### config.mk
export PLATFORM = asap7
export DESIGN_NAME = rr_stream_mux_flat
export DESIGN_NICKNAME = d
export VERILOG_FILES = /design/src/rtl/rr_stream_mux_if.sv /design/src/rtl/rr_stream_mux.sv /design/src/flat_wrapper.sv
export SDC_FILE = /design/constraint.sdc
export NUM_CORES = 1
export LEC_CHECK = 0
export ABC_CLOCK_PERIOD_IN_PS = 625
export BUFFER_PORTS_ARGS = -buffer_cell BUFx2_ASAP7_75t_R
export CAP_MARGIN = 30
export CORE_AREA = 1 1 6.4 6.6
export CORNER = TC
export DETAILED_ROUTE_END_ITERATION = 10
export DIE_AREA = 0 0 7.4 7.6
export GPL_TIMING_DRIVEN = 0
export PLACE_DENSITY = 0.8
export SLEW_MARGIN = 20
export SYNTH_ARGS = -nofsm -noshare
export SYNTH_HDL_FRONTEND = slang
export SYNTH_SLANG_ARGS = --single-unit
### constraint.sdc
# times in ps, capacitances in fF
create_clock -name clk -period 625 [get_ports clk]
set_input_delay 125 -clock clk [delete_from_list [all_inputs] [get_ports clk]]
set_output_delay 125 -clock clk [all_outputs]
set_load 5 [all_outputs]
### src/rtl/rr_stream_mux_if.sv
// Valid/ready bundle for rr_stream_mux: N input streams and one output stream.
// The slave modport is the mux side; master is the producers/consumer side.
interface rr_stream_mux_if #(
   parameter int N = 4,
   parameter int W = 8
);
   localparam int SW = (N > 1) ? $clog2(N) : 1;

   logic [N-1:0]   in_valid;
   logic [N*W-1:0] in_data;
   logic [N-1:0]   in_ready;
   logic           out_valid;
   logic [W-1:0]   out_data;
   logic [SW-1:0]  out_sel;
   logic           out_ready;

   modport master (
      output in_valid, in_data, out_ready,
      input  in_ready, out_valid, out_data, out_sel
   );

   modport slave (
      input  in_valid, in_data, out_ready,
      output in_ready, out_valid, out_data, out_sel
   );
endinterface

### src/rtl/rr_stream_mux.sv
// N-channel stream mux, round-robin (MODE 0) or lowest-index priority (MODE 1).
// The winner is captured in a one-entry output register that reloads while draining.
module rr_stream_mux #(
   parameter int N    = 4,
   parameter int W    = 8,
   parameter int MODE = 0
) (
   input  logic           clk,
   input  logic           reset,
   rr_stream_mux_if.slave bus
);
   localparam int SW = (N > 1) ? $clog2(N) : 1;

   logic [SW-1:0] r_ptr;
   logic [SW-1:0] r_sel;
   logic          r_valid;
   logic [W-1:0]  r_data;

   logic          w_load;
   logic          w_any;
   logic          w_take;
   logic [SW-1:0] w_grant;
   logic [SW-1:0] w_ptr_nxt;
   logic [W-1:0]  w_gdata;

   // Scan from the highest offset down so the nearest requester wins last.
   function automatic logic [SW-1:0] f_grant(
      input logic [N-1:0]  v,
      input logic [SW-1:0] p
   );
      f_grant = '0;
      for (int k = N - 1; k >= 0; k--) begin
         int idx;
         idx = (MODE == 0) ? (int'(p) + k) % N : k;
         if (v[idx]) f_grant = SW'(idx);
      end
   endfunction

   assign w_grant   = f_grant(bus.in_valid, r_ptr);
   assign w_ptr_nxt = (w_grant == SW'(N - 1)) ? '0 : w_grant + SW'(1);

   assign w_load = !r_valid || bus.out_ready;
   assign w_any  = |bus.in_valid;
   assign w_take = w_load && w_any && !reset;

   always_comb begin
      w_gdata = '0;
      for (int i = 0; i < N; i++) begin
         if (w_grant == SW'(i)) w_gdata = bus.in_data[i*W +: W];
      end
   end

   assign bus.in_ready  = w_take ? (N'(1) << w_grant) : '0;
   assign bus.out_valid = r_valid;
   assign bus.out_data  = r_data;
   assign bus.out_sel   = r_sel;

   always_ff @(posedge clk) begin
      if (reset) begin
         r_valid <= 1'b0;
         r_data  <= '0;
         r_sel   <= '0;
         r_ptr   <= '0;
      end else if (w_take) begin
         r_valid <= 1'b1;
         r_data  <= w_gdata;
         r_sel   <= w_grant;
         if (MODE == 0) r_ptr <= w_ptr_nxt;
      end else if (r_valid && bus.out_ready) begin
         r_valid <= 1'b0;
      end
   end

   a_ready_onehot: assert property (
      @(posedge clk) disable iff (reset) $onehot0(bus.in_ready)
   );

endmodule

### src/flat_wrapper.sv
// flat-port wrapper written by rule: the top's interface ports become plain ports
module rr_stream_mux_flat 
#(
   parameter int N    = 4,
   parameter int W    = 8,
   parameter int MODE = 0
)
  (clk, reset, bus_in_valid, bus_in_data, bus_out_ready, bus_in_ready, bus_out_valid, bus_out_data, bus_out_sel);
  rr_stream_mux_if #(.N(N), .W(W)) bus_i ();
  input  logic clk;
  input  logic reset;
  input wire logic [$bits(bus_i.in_valid)-1:0] bus_in_valid;
  input wire logic [$bits(bus_i.in_data)-1:0] bus_in_data;
  input wire logic [$bits(bus_i.out_ready)-1:0] bus_out_ready;
  output wire logic [$bits(bus_i.in_ready)-1:0] bus_in_ready;
  output wire logic [$bits(bus_i.out_valid)-1:0] bus_out_valid;
  output wire logic [$bits(bus_i.out_data)-1:0] bus_out_data;
  output wire logic [$bits(bus_i.out_sel)-1:0] bus_out_sel;
  assign bus_i.in_valid = bus_in_valid;
  assign bus_i.in_data = bus_in_data;
  assign bus_i.out_ready = bus_out_ready;
  assign bus_in_ready = bus_i.in_ready;
  assign bus_out_valid = bus_i.out_valid;
  assign bus_out_data = bus_i.out_data;
  assign bus_out_sel = bus_i.out_sel;
  rr_stream_mux #(.N(N), .W(W), .MODE(MODE)) u_core (.clk(clk), .reset(reset), .bus(bus_i));
endmodule
==> impl_metrics.json, run 1 <==
{
  "ys_warn_count": 1,
  "crit_required_ps": 500,
  "clock_latency_ps": 43,
  "clockBufferDepth": 2,
  "post-cts-setup-buffer-count": 0,
  "cts_made_buffers": 3,
  "die_w_um": 7.40,
  "max-vdd-ir-drop_uv": 2480,
  "cts_tree": "done",
  "die_y_um": 7.60,
  "avgSynthCellArea_um2": 0.116,
  "finalCritPeriodShare_pct": 72.9,
  "hold_buffers": 0,
  "drt_iter0_drc": 11,
  "clockRootBuffer": "BUFx2",
  "areaGrowthSynthToFinish_pct": 41.6,
  "syn_area_um2": 13.1,
  "vias": 1219,
  "ant_nets": 0,
  "dieArea_um2": 56.2,
  "leakage_nw": 15.8,
  "grt_start_max_net_pins": 11,
  "path_class": "in -> out",
  "ios": 54,
  "fillCellCount": 172,
  "setup_viol": 0,
  "ys_async_sr_fraction_pct": 0,
  "drt_pass1_iterations": 3,
  "fin_nets": 210,
  "drv_cap": 0,
  "gp_congestion": 0.461,
  "crit_start": "bus_in_valid[0]",
  "yosysTopAreaCell": "DFFHQNx1",
  "wl_per_cell_um": 1.50,
  "achievable-frequency_mhz": 2190,
  "p_per_area_nw_per_um2": 4920,
  "vias_per_cell": 5.80,
  "synth_compound_area_share_pct": 35.2,
  "layout.cells.non_filler": 210,
  "hold_path.class": "reg -> reg",
  "synth_common_cells": "AND2x2 (26), INVx1 (18), DFFHQNx1 (13)",
  "synth_cell_types": 21,
  "max_slew_margin_pct": 78.5,
  "place_inst": 206,
  "post_cts_resized": 0,
  "crit_arrival_ps": 331,
  "worst_pin_slew_ps": 68.8,
  "synth_simple_gate_area_share_pct": 24.6,
  "fin_skew_ps": 3.85,
  "synth_top_area_share_pct": 29.0,
  "netlist_top_cells_area": "DFFHQNx1 (29%), AND2x2 (17%), AO221x1 (10%), OA21x2 (8.6%), AO21x1 (8.0%)",
  "cts.sinks": 13,
  "reg2reg_from": "u_core.r_ptr[1]$_SDFFE_PP0P_",
  "cts.clk_slew.worst_paths_ps": 28,
  "gr-total-overflow": 0,
  "grt_pass1_wl_um": 487,
  "ys_seq_area_share_pct": 29.0,
  "dp_hpwl_um": 262,
  "multiInputGateArea_um2": 7.99,
  "synthXorXnorAreaFrac_pct": 1.22,
  "initial_core_util_pct": 45.4,
  "grt_usage_pct": 6.80,
  "synthCells": 113,
  "portBuffers": 53,
  "antenna_cells": 0,
  "synth-seq-cells": 13,
  "core-area_um2": 28.9,
  "finalCriticalPeriod_ps": 456,
  "wirelength_um": 314,
  "synthAdderAreaFrac_pct": 0,
  "tns_ps": 0,
  "htree_levels": 1,
  "final_hold_viol_count": 0,
  "grt_pass1_vias": 1246,
  "slew_viol_final": 0,
  "status": "finished, final reports clean",
  "cp-start-kind": "primary input",
  "crit_fanout": 10,
  "rsz0062_at_grt": "no",
  "end_kind": "output port",
  "synth_nets": 152,
  "min_from": "u_core.bus.out_sel[1]$_SDFFE_PP0P_",
  "synth_ff_type": "DFFHQNx1",
  "yosysMostFrequentCell": "AND2x2",
  "drive_gt1_share_pct": 61.2,
  "rows": 20,
  "seq_area_um2": 3.79,
  "synth_comb_area_leader": "compound AO/OA/AOI/OAI gates",
  "drc": 0
}
-- final timing paths --
check                                                            to  slack [ps]  cells past startpoint
worst max-delay path                                bus_in_ready[0]         169                      8
worst min-delay path             u_core.bus.out_sel[1]$_SDFFE_PP0P_          60                      1
worst max register to register  u_core.bus.out_data[2]$_SDFFE_PP0P_         364                      7
worst min register to register   u_core.bus.out_sel[1]$_SDFFE_PP0P_          60                      1
-- per-layer routing --
metal	track usage, %	wire [µm]	part of all wire (%)
M6	0	0	0
M3	13.5	143	46
M7	0	0	0
M4	3.11	41	13
M5	4.26	33	11
M2	12.6	96	31
-- worst max-delay path: stages --
cell and delay (ps):
BUFx2 21, AND2x2 22, AO21x1 25, AO221x1 34, BUFx6f 23, BUFx3 27, AND2x2 25, BUFx2 27
-- cells by family after synthesis --
logic type	count (synthesis)
simple gates	36
flops	13
buf+inv	23
xor+xnor	1
compound gates	40
-- layout by cell type, fill, tap and decap left out, drive strengths merged --
cell	n
AND2	27
AND3	4
AO21	12
AO22	1
AO221	9
AOI21	2
AOI211	1
AOI221	1
BUF	62
DFFHQN	13
INV	18
NOR2	3
OA21	11
OA211	2
OA22	1
OR3	1
OR4	1
XNOR2	1
-- cell type report --
class,instances,area share [%]
plain buffers,5,2.83
flip-flops and latches,13,20.4
inverters,18,4.25
well taps,40,6.29
clock buffers,4,2.28
multi-input cells,77,43.1
repair buffers,53,20.8
-- through the flow --
| stage | worst slack, ps | hold slack [ps] | instance area, µm² | utilization (%) | total power, W |
|---|---|---|---|---|---|
| 2_1_floorplan | 220 | 55.8 | 13.1 | - | 0.0000610 |
| 3_3_place_gp | 172 | 58.9 | 18.1 | 62.8 | 0.0000713 |
| 3_5_place_dp | 170 | 59.6 | 18.1 | 62.8 | 0.0000719 |
| 4_1_cts | 169 | 60.0 | 18.5 | 64.2 | 0.0000915 |
| 5_1_grt | 164 | 64.8 | 18.5 | 64.2 | 0.0000938 |
| 6_report | 169 | 60.4 | 18.5 | 64.2 | 0.0000912 |
-- where the power goes --
part | internal (W) | switching (W) | leakage (nW)
Sequential | 0.0000297 | 0.00000147 | 2.95
Combinational | 0.0000194 | 0.0000199 | 12.4
Clock | 0.0000116 | 0.00000899 | 0.512
Total | 0.0000608 | 0.0000304 | 15.8
-- flip-flops by register name, indices dropped and copies added, names as in the netlist --
name,count
u_core.bus.out_sel,2
u_core.bus.out_valid,1
u_core.bus.out_data,8
u_core.r_ptr,2
Power figures use the tool's default switching activity.
==> inputs of run 2 (changes only) <==
Settings changed: ABC_AREA from default to 1, ABC_CLOCK_PERIOD_IN_PS 625 to 460, CORE_AREA 1 1 6.4 6.6 to 1 1 7.5 7.7, DIE_AREA 0 0 7.4 7.6 to 0 0 8.5 8.7, PLACE_DENSITY 0.8 to 0.76.
Clock period 625 ps to 460 ps, I/O delays scaled along.
==> run 2 against run 1 <==
Against the previous run: the flow now finishes with violations (setup timing); largest power group unchanged; critical path type is now reg -> out; critical path depth grew 3; critical endpoint is now bus_in_ready[2]; non-clock buffer count is the same; sequential share of layout area shrank 5.4 points.
==> impl_metrics.json, run 2 <==
{
  "finalCritPeriodShare_pct": 102,
  "areaGrowthSynthToFinish_pct": 28.3,
  "wl_per_cell_um": 1.29,
  "fin_skew_ps": 2.31,
  "mostFrequentLayoutCells": "NAND2x1 (62), BUFx2 (60), INVx1 (32)",
  "reg2reg_from": "u_core.r_ptr[0]$_SDFFE_PP0P_",
  "finalCriticalPeriod_ps": 470,
  "largest_reg_flops": 8,
  "synth-seq-cells": 13,
  "cts_made_buffers": 3,
  "crit_fanout": 10,
  "drc": 0,
  "drt_iter0_drc": 17,
  "clockBufferDepth": 2,
  "hold_buffers": 0,
  "clock_latency_ps": 41,
  "rr_worst_depth": 11,
  "dieArea_um2": 74.0,
  "postLayoutCoreUtil_pct": 60.6,
  "ys_async_sr_fraction_pct": 0,
  "path_class": "reg -> out",
  "violations": "setup timing",
  "die_y_um": 8.70,
  "synth_nets": 232,
  "crit_top_cell": "AOI21x1",
  "crit_start": "u_core.r_ptr[0]$_SDFFE_PP0P_",
  "gr-total-overflow": 0,
  "grt_pass1_wl_um": 637,
  "cts.clk_slew.worst_paths_ps": 23,
  "wirelength_um": 385,
  "dp_hpwl_um": 329,
  "hold_path.class": "reg -> reg",
  "crit_family": "compound AO/OA/AOI/OAI gates",
  "rsz0062_at_grt": "yes",
  "synth_cell_types": 20,
  "final_hold_viol_count": 0,
  "p_per_area_nw_per_um2": 7730,
  "whs_ps": 65.5,
  "yosysMostFrequentCell": "NAND2x1",
  "crit_required_ps": 368,
  "crit_arrival_ps": 378,
  "antenna_cells": 0,
  "fin_nets": 290,
  "portBuffers": 53,
  "cp_cell_sequence": "BUFx6f > NAND2x2 > AOI21x1 > NOR2x1 > INVx1 > AOI21x1 > NAND2x1 > AOI21x1 > NAND2x1 > INVx1 > BUFx2",
  "ys_seq_area_share_pct": 19.3,
  "clockRootBuffer": "BUFx2",
  "setup_viol": 2,
  "endpoint": "bus_in_ready[2]",
  "achievable-frequency_mhz": 2130,
  "final_common_cell": "NAND2x1",
  "crit_path_top_delay_cell": "DFFHQNx2",
  "slew_viol_final": 0,
  "cp-start-kind": "flip-flop",
  "rows": 24,
  "critPathBufInv": 4,
  "die_w_um": 8.50,
  "initial_core_util_pct": 47.2,
  "ios": 54,
  "synth_top_area_share_pct": 27.6,
  "crit_path_max_incr_delay_ps": 76,
  "ant_nets": 0,
  "status": "finished, violations left",
  "synth_ff_type": "DFFHQNx1",
  "netlist_top_cells_area": "NAND2x1 (28%), DFFHQNx1 (19%), AOI21x1 (13%), NOR2x1 (10%), INVx1 (7.1%)",
  "pre_cts_ws_ps": 1.35,
  "core-area_um2": 41.6,
  "ff2ff_setup_slack_ps": 106,
  "leakage_nw": 19.1,
  "drive_gt1_share_pct": 29.2,
  "max_slew_margin_pct": 69.1,
  "drv_cap": 0,
  "synthCells": 193,
  "gp_congestion": 0.500,
  "rr_endpoint": "u_core.bus.out_data[6]$_SDFFE_PP0P_",
  "yosysTopAreaCell": "NAND2x1",
  "synth_common_cells": "NAND2x1 (62), INVx1 (32), NOR2x1 (23)",
  "post-cts-setup-buffer-count": 0,
  "end_kind": "output port",
  "syn_area_um2": 19.7,
  "max-vdd-ir-drop_uv": 1510,
  "cts_tree": "done",
  "ys_warn_count": 1,
  "grt_pass1_vias": 1587,
  "grt_usage_pct": 6.75,
  "cts.sinks": 13,
  "vias_per_cell": 5.34,
  "grt_start_max_net_pins": 11,
  "worst_pin_slew_ps": 98.8,
  "vias": 1591,
  "layout_setup_ws_ps": -9.78,
  "drt_pass1_iterations": 2,
  "htree_levels": 1,
  "avgSynthCellArea_um2": 0.102,
  "path_depth": 11
}
-- run 2: cell types whose count changed after synthesis, moves of 2 or more --
cell / delta
OAI21x1: +8
INVx1: +14
AND2x2: -25
AOI21x1: +20
NOR3x1: +3
OA21x2: -7
NOR2x1: +20
AO21x1: -2
AO221x1: -9
NAND2x2: +2
AND3x1: -3
OA211x2: -2
NAND2x1: +62
INVx2: +2
-- run 2: worst min-delay path by stage --
stage	from	endpoint	slack, ps	cells after the start
final	u_core.bus.out_data[7]$_SDFFE_PP0P_	u_core.bus.out_data[7]$_SDFFE_PP0P_	65	2
after global placement	u_core.bus.out_data[7]$_SDFFE_PP0P_	u_core.bus.out_data[7]$_SDFFE_PP0P_	66	2
after detailed placement	u_core.bus.out_data[7]$_SDFFE_PP0P_	u_core.bus.out_data[7]$_SDFFE_PP0P_	66	2
after floorplan	u_core.bus.out_data[0]$_SDFFE_PP0P_	u_core.bus.out_data[0]$_SDFFE_PP0P_	64	2
after CTS	u_core.bus.out_data[7]$_SDFFE_PP0P_	u_core.bus.out_data[7]$_SDFFE_PP0P_	66	2
after global routing	u_core.bus.out_data[2]$_SDFFE_PP0P_	u_core.bus.out_data[2]$_SDFFE_PP0P_	68	2
-- run 2: cell families after synthesis --
group	after synthesis	synth area share (%)
AOI/OAI and AO/OA	44	24.3
xor gates and xnor gates	1	0.890
buffers and inverters	39	10.3
DFF	13	19.3
and+or+nand+nor	96	45.2
-- run 2: area by class of cell --
type / count / area (µm²)
timing repair buffer: 53 / 3.86
tap: 48 / 1.40
multi-input combinational: 141 / 13.8
buffer: 5 / 0.510
clock buffer: 4 / 0.292
fill: 264 / 16.4
inverter: 34 / 1.52
sequential: 13 / 3.81
-- run 2: metal layers --
metal	part of all wire, %	GRT usage, %	wire (µm)
M7	0	0	0
M6	0	0	0
M5	6.5	2.67	25
M4	13	4.31	49
M3	46	13.1	176
M2	35	13.0	134
-- run 2: what timing repair did --
item / in CTS / in global routing
pin swaps: 0 / 1
setup endpoints to repair: 2 / 3
resized for setup: 1 / 0
gates cloned: 0 / 0
-- run 2: worst register-to-register path, stage by stage, from the launching register on --
cell and delay [ps]:
DFFHQNx2 76, INVx2 31, NAND2x1 15, NAND2x1 24
NOR2x2 18, NOR2x1 21, AOI21x1 29, AOI21x1 60
NAND2x1 20, NAND2x1 19, NOR2x1 16, AOI21x1 13
-- run 2: power breakdown --
group	internal, W	total (W)	switching [W]
Combinational	0.0000443	0.000131	0.0000871
Clock	0.00000881	0.0000192	0.0000104
Sequential	0.0000414	0.0000443	0.00000289
Total	0.0000945	0.000195	0.000100
-- run 2: stage by stage --
step,cells,area [µm²],setup TNS (ps),power (W)
4_1_cts,298,25.2,-25.5,0.000196
5_1_grt,298,25.2,-60.8,0.000203
2_1_floorplan,193,19.7,0,0.000155
3_3_place_gp,294,24.9,0,0.000177
6_report,298,25.2,-18.6,0.000195
3_5_place_dp,294,24.9,0,0.000178
==> inputs of run 3 (changes only) <==
Settings changed: CTS_BUF_LIST from default to BUFx16f_ASAP7_75t_R.
==> run 3 against run 2 <==
Against the previous run: the flow now finishes without violations; global-route usage grew 0.16 points; cell count increased by 2.0%; critical path type unchanged; core utilization grew 3.0 points; worst setup slack improved by 31 ps; non-clock buffer count rose by 6; final area grew 4.9%; combinational power up 8%; largest cell class unchanged; clock skew is 1.2 ps lower; die area unchanged; register-to-register slack improved by 6 ps.
==> impl_metrics.json, run 3 (same netlist as run 2, synthesis figures left out) <==
{
  "status": "finished, final reports clean",
  "crit_top_cell": "NAND2x1",
  "htree_levels": 1,
  "cts.clk_slew.worst_paths_ps": 8,
  "vias_per_cell": 5.34,
  "fin_skew_ps": 1.09,
  "largest_reg_flops": 8,
  "cts_tree": "done",
  "wl_m4_um": 54,
  "ios": 54,
  "reg2reg_from": "u_core.r_ptr[0]$_SDFFE_PP0P_",
  "setup_viol": 0,
  "clockBufferDepth": 2,
  "max-vdd-ir-drop_uv": 2860,
  "hold_path.class": "reg -> reg",
  "portBuffers": 53,
  "path_class": "reg -> out",
  "ant_nets": 0,
  "crit_family": "simple AND/OR/NAND/NOR gates",
  "dieArea_um2": 74.0,
  "achievable-frequency_mhz": 2280,
  "whs_ps": 66.2,
  "tns_ps": 0,
  "cp_cell_sequence": "INVx2 > NAND2x1 > AOI21x1 > NOR2x1 > INVx1 > AOI21x1 > NAND2x1 > NAND2x1 > INVx1 > NOR2x1 > BUFx2",
  "crit_fanout": 7,
  "wirelength_um": 392,
  "initial_core_util_pct": 47.2,
  "dp_hpwl_um": 329,
  "seqPwrFrac_pct": 18.3,
  "swShare_pct": 43.3,
  "core-area_um2": 41.6,
  "gp_congestion": 0.500,
  "finalInstanceArea_um2": 26.5,
  "grt_start_max_net_pins": 11,
  "netSwitchingPower_w": 0.000106,
  "cp-start-kind": "flip-flop",
  "critPathBufInv": 4,
  "crit_required_ps": 368,
  "drc": 0,
  "min_from": "u_core.bus.out_data[7]$_SDFFE_PP0P_",
  "crit_start": "u_core.r_ptr[0]$_SDFFE_PP0P_",
  "grt_usage_pct": 6.91,
  "p_clk_share_pct": 24.3,
  "slew_viol_final": 0,
  "finalCriticalPeriod_ps": 439,
  "die_y_um": 8.70,
  "crit_path_top_delay_cell": "DFFHQNx2",
  "rows": 24,
  "drt_pass1_iterations": 2,
  "finalCritPeriodShare_pct": 95.5,
  "pwr-share-comb_pct": 57.3,
  "cts_made_buffers": 3,
  "rsz0062_at_grt": "no",
  "die_w_um": 8.50,
  "wl_m3_um": 179,
  "wl_per_cell_um": 1.29,
  "max_slew_margin_pct": 73.1,
  "antenna_cells": 0,
  "power.total_w": 0.000246,
  "final_hold_viol_count": 0,
  "post_dp_cell_area_um2": 24.9,
  "clock_latency_ps": 35,
  "crit_path_max_incr_delay_ps": 72,
  "cts.sinks": 13,
  "leakage_nw": 21.1,
  "end_kind": "output port",
  "grt_pass1_vias": 1595,
  "worst_pin_slew_ps": 86.2,
  "p_per_area_nw_per_um2": 9290,
  "crit_arrival_ps": 347,
  "gr-total-overflow": 0,
  "clockRootBuffer": "BUFx16f",
  "grt_pass1_wl_um": 645,
  "areaGrowthSynthToFinish_pct": 34.6,
  "wl_m2_um": 132,
  "vias": 1623,
  "mostFrequentLayoutCells": "NAND2x1 (62), BUFx2 (56), INVx1 (33)",
  "internal_power_w": 0.000139,
  "fin_nets": 296,
  "drive_gt1_share_pct": 30.5,
  "final_common_cell": "NAND2x1",
  "drv_cap": 0,
  "drt_iter0_drc": 9
}
[run 3: through the flow]
step | util, % | instances | worst slack (ps)
after floorplan | - | 193 | 63.9
after global placement | 59.8 | 294 | 3.63
after detailed placement | 59.8 | 294 | 1.35
after CTS | 62.3 | 298 | -3.07
after global routing | 63.6 | 304 | 4.54
final | 63.6 | 304 | 20.9
[run 3: per-layer routing]
| layer | part of all wire [%] | GRT usage, % | vias to the layer above |
|---|---|---|---|
| M1 | - | - | 716 |
| M2 | 34 | 13.1 | 784 |
| M3 | 46 | 13.3 | 95 |
| M4 | 14 | 4.49 | 28 |
| M5 | 6.4 | 3.01 | 0 |
| M6 | 0 | 0 | 0 |
| M7 | 0 | 0 | - |
[run 3: repair_timing]
item	CTS	global route
setup endpoints to repair	2	2
hold buffers	0	0
resized for setup	1	0
pin swaps	0	2
setup buffers	0	6
[run 3: worst paths after layout]
check,depth (start not counted),end,slack [ps]
max,11,bus_in_ready[3],21
min,2,u_core.bus.out_data[7]$_SDFFE_PP0P_,66
max reg2reg,12,u_core.bus.out_data[2]$_SDFFE_PP0P_,112
min reg2reg,2,u_core.bus.out_data[7]$_SDFFE_PP0P_,66
[run 3: worst reg2reg max path, stage by stage, from the launching register on]
cell,delay (ps)
DFFHQNx2,72
BUFx6f,34
NAND2x2,21
AOI21x1,19
NOR2x1,19
INVx1,14
AOI21x1,22
NAND2x1,23
AOI21x1,47
NAND2x1,19
NAND2x1,18
NOR2x1,14
AOI21x1,12
[run 3: layout make-up]
| type | count | area (µm²) |
|---|---|---|
| Buffer | 5 | 0.510 |
| Clock buffer | 3 | 0.962 |
| Clock inverter | 1 | 0.0437 |
| Fill cell | 255 | 15.2 |
| Inverter | 34 | 1.52 |
| Multi-Input combinational cell | 141 | 13.8 |
| Sequential cell | 13 | 3.81 |
| Tap cell | 48 | 1.40 |
| Timing Repair Buffer | 59 | 4.39 |
[run 3: power by group through the flow]
stage               registers (W)  logic (W)  clock network (W)
finish                  0.0000451   0.000141          0.0000599
CTS                     0.0000451   0.000133          0.0000603
floorplan               0.0000453   0.000110                  0
global route            0.0000454   0.000148          0.0000617
detailed placement      0.0000456   0.000132                  0
global placement        0.0000455   0.000132                  0
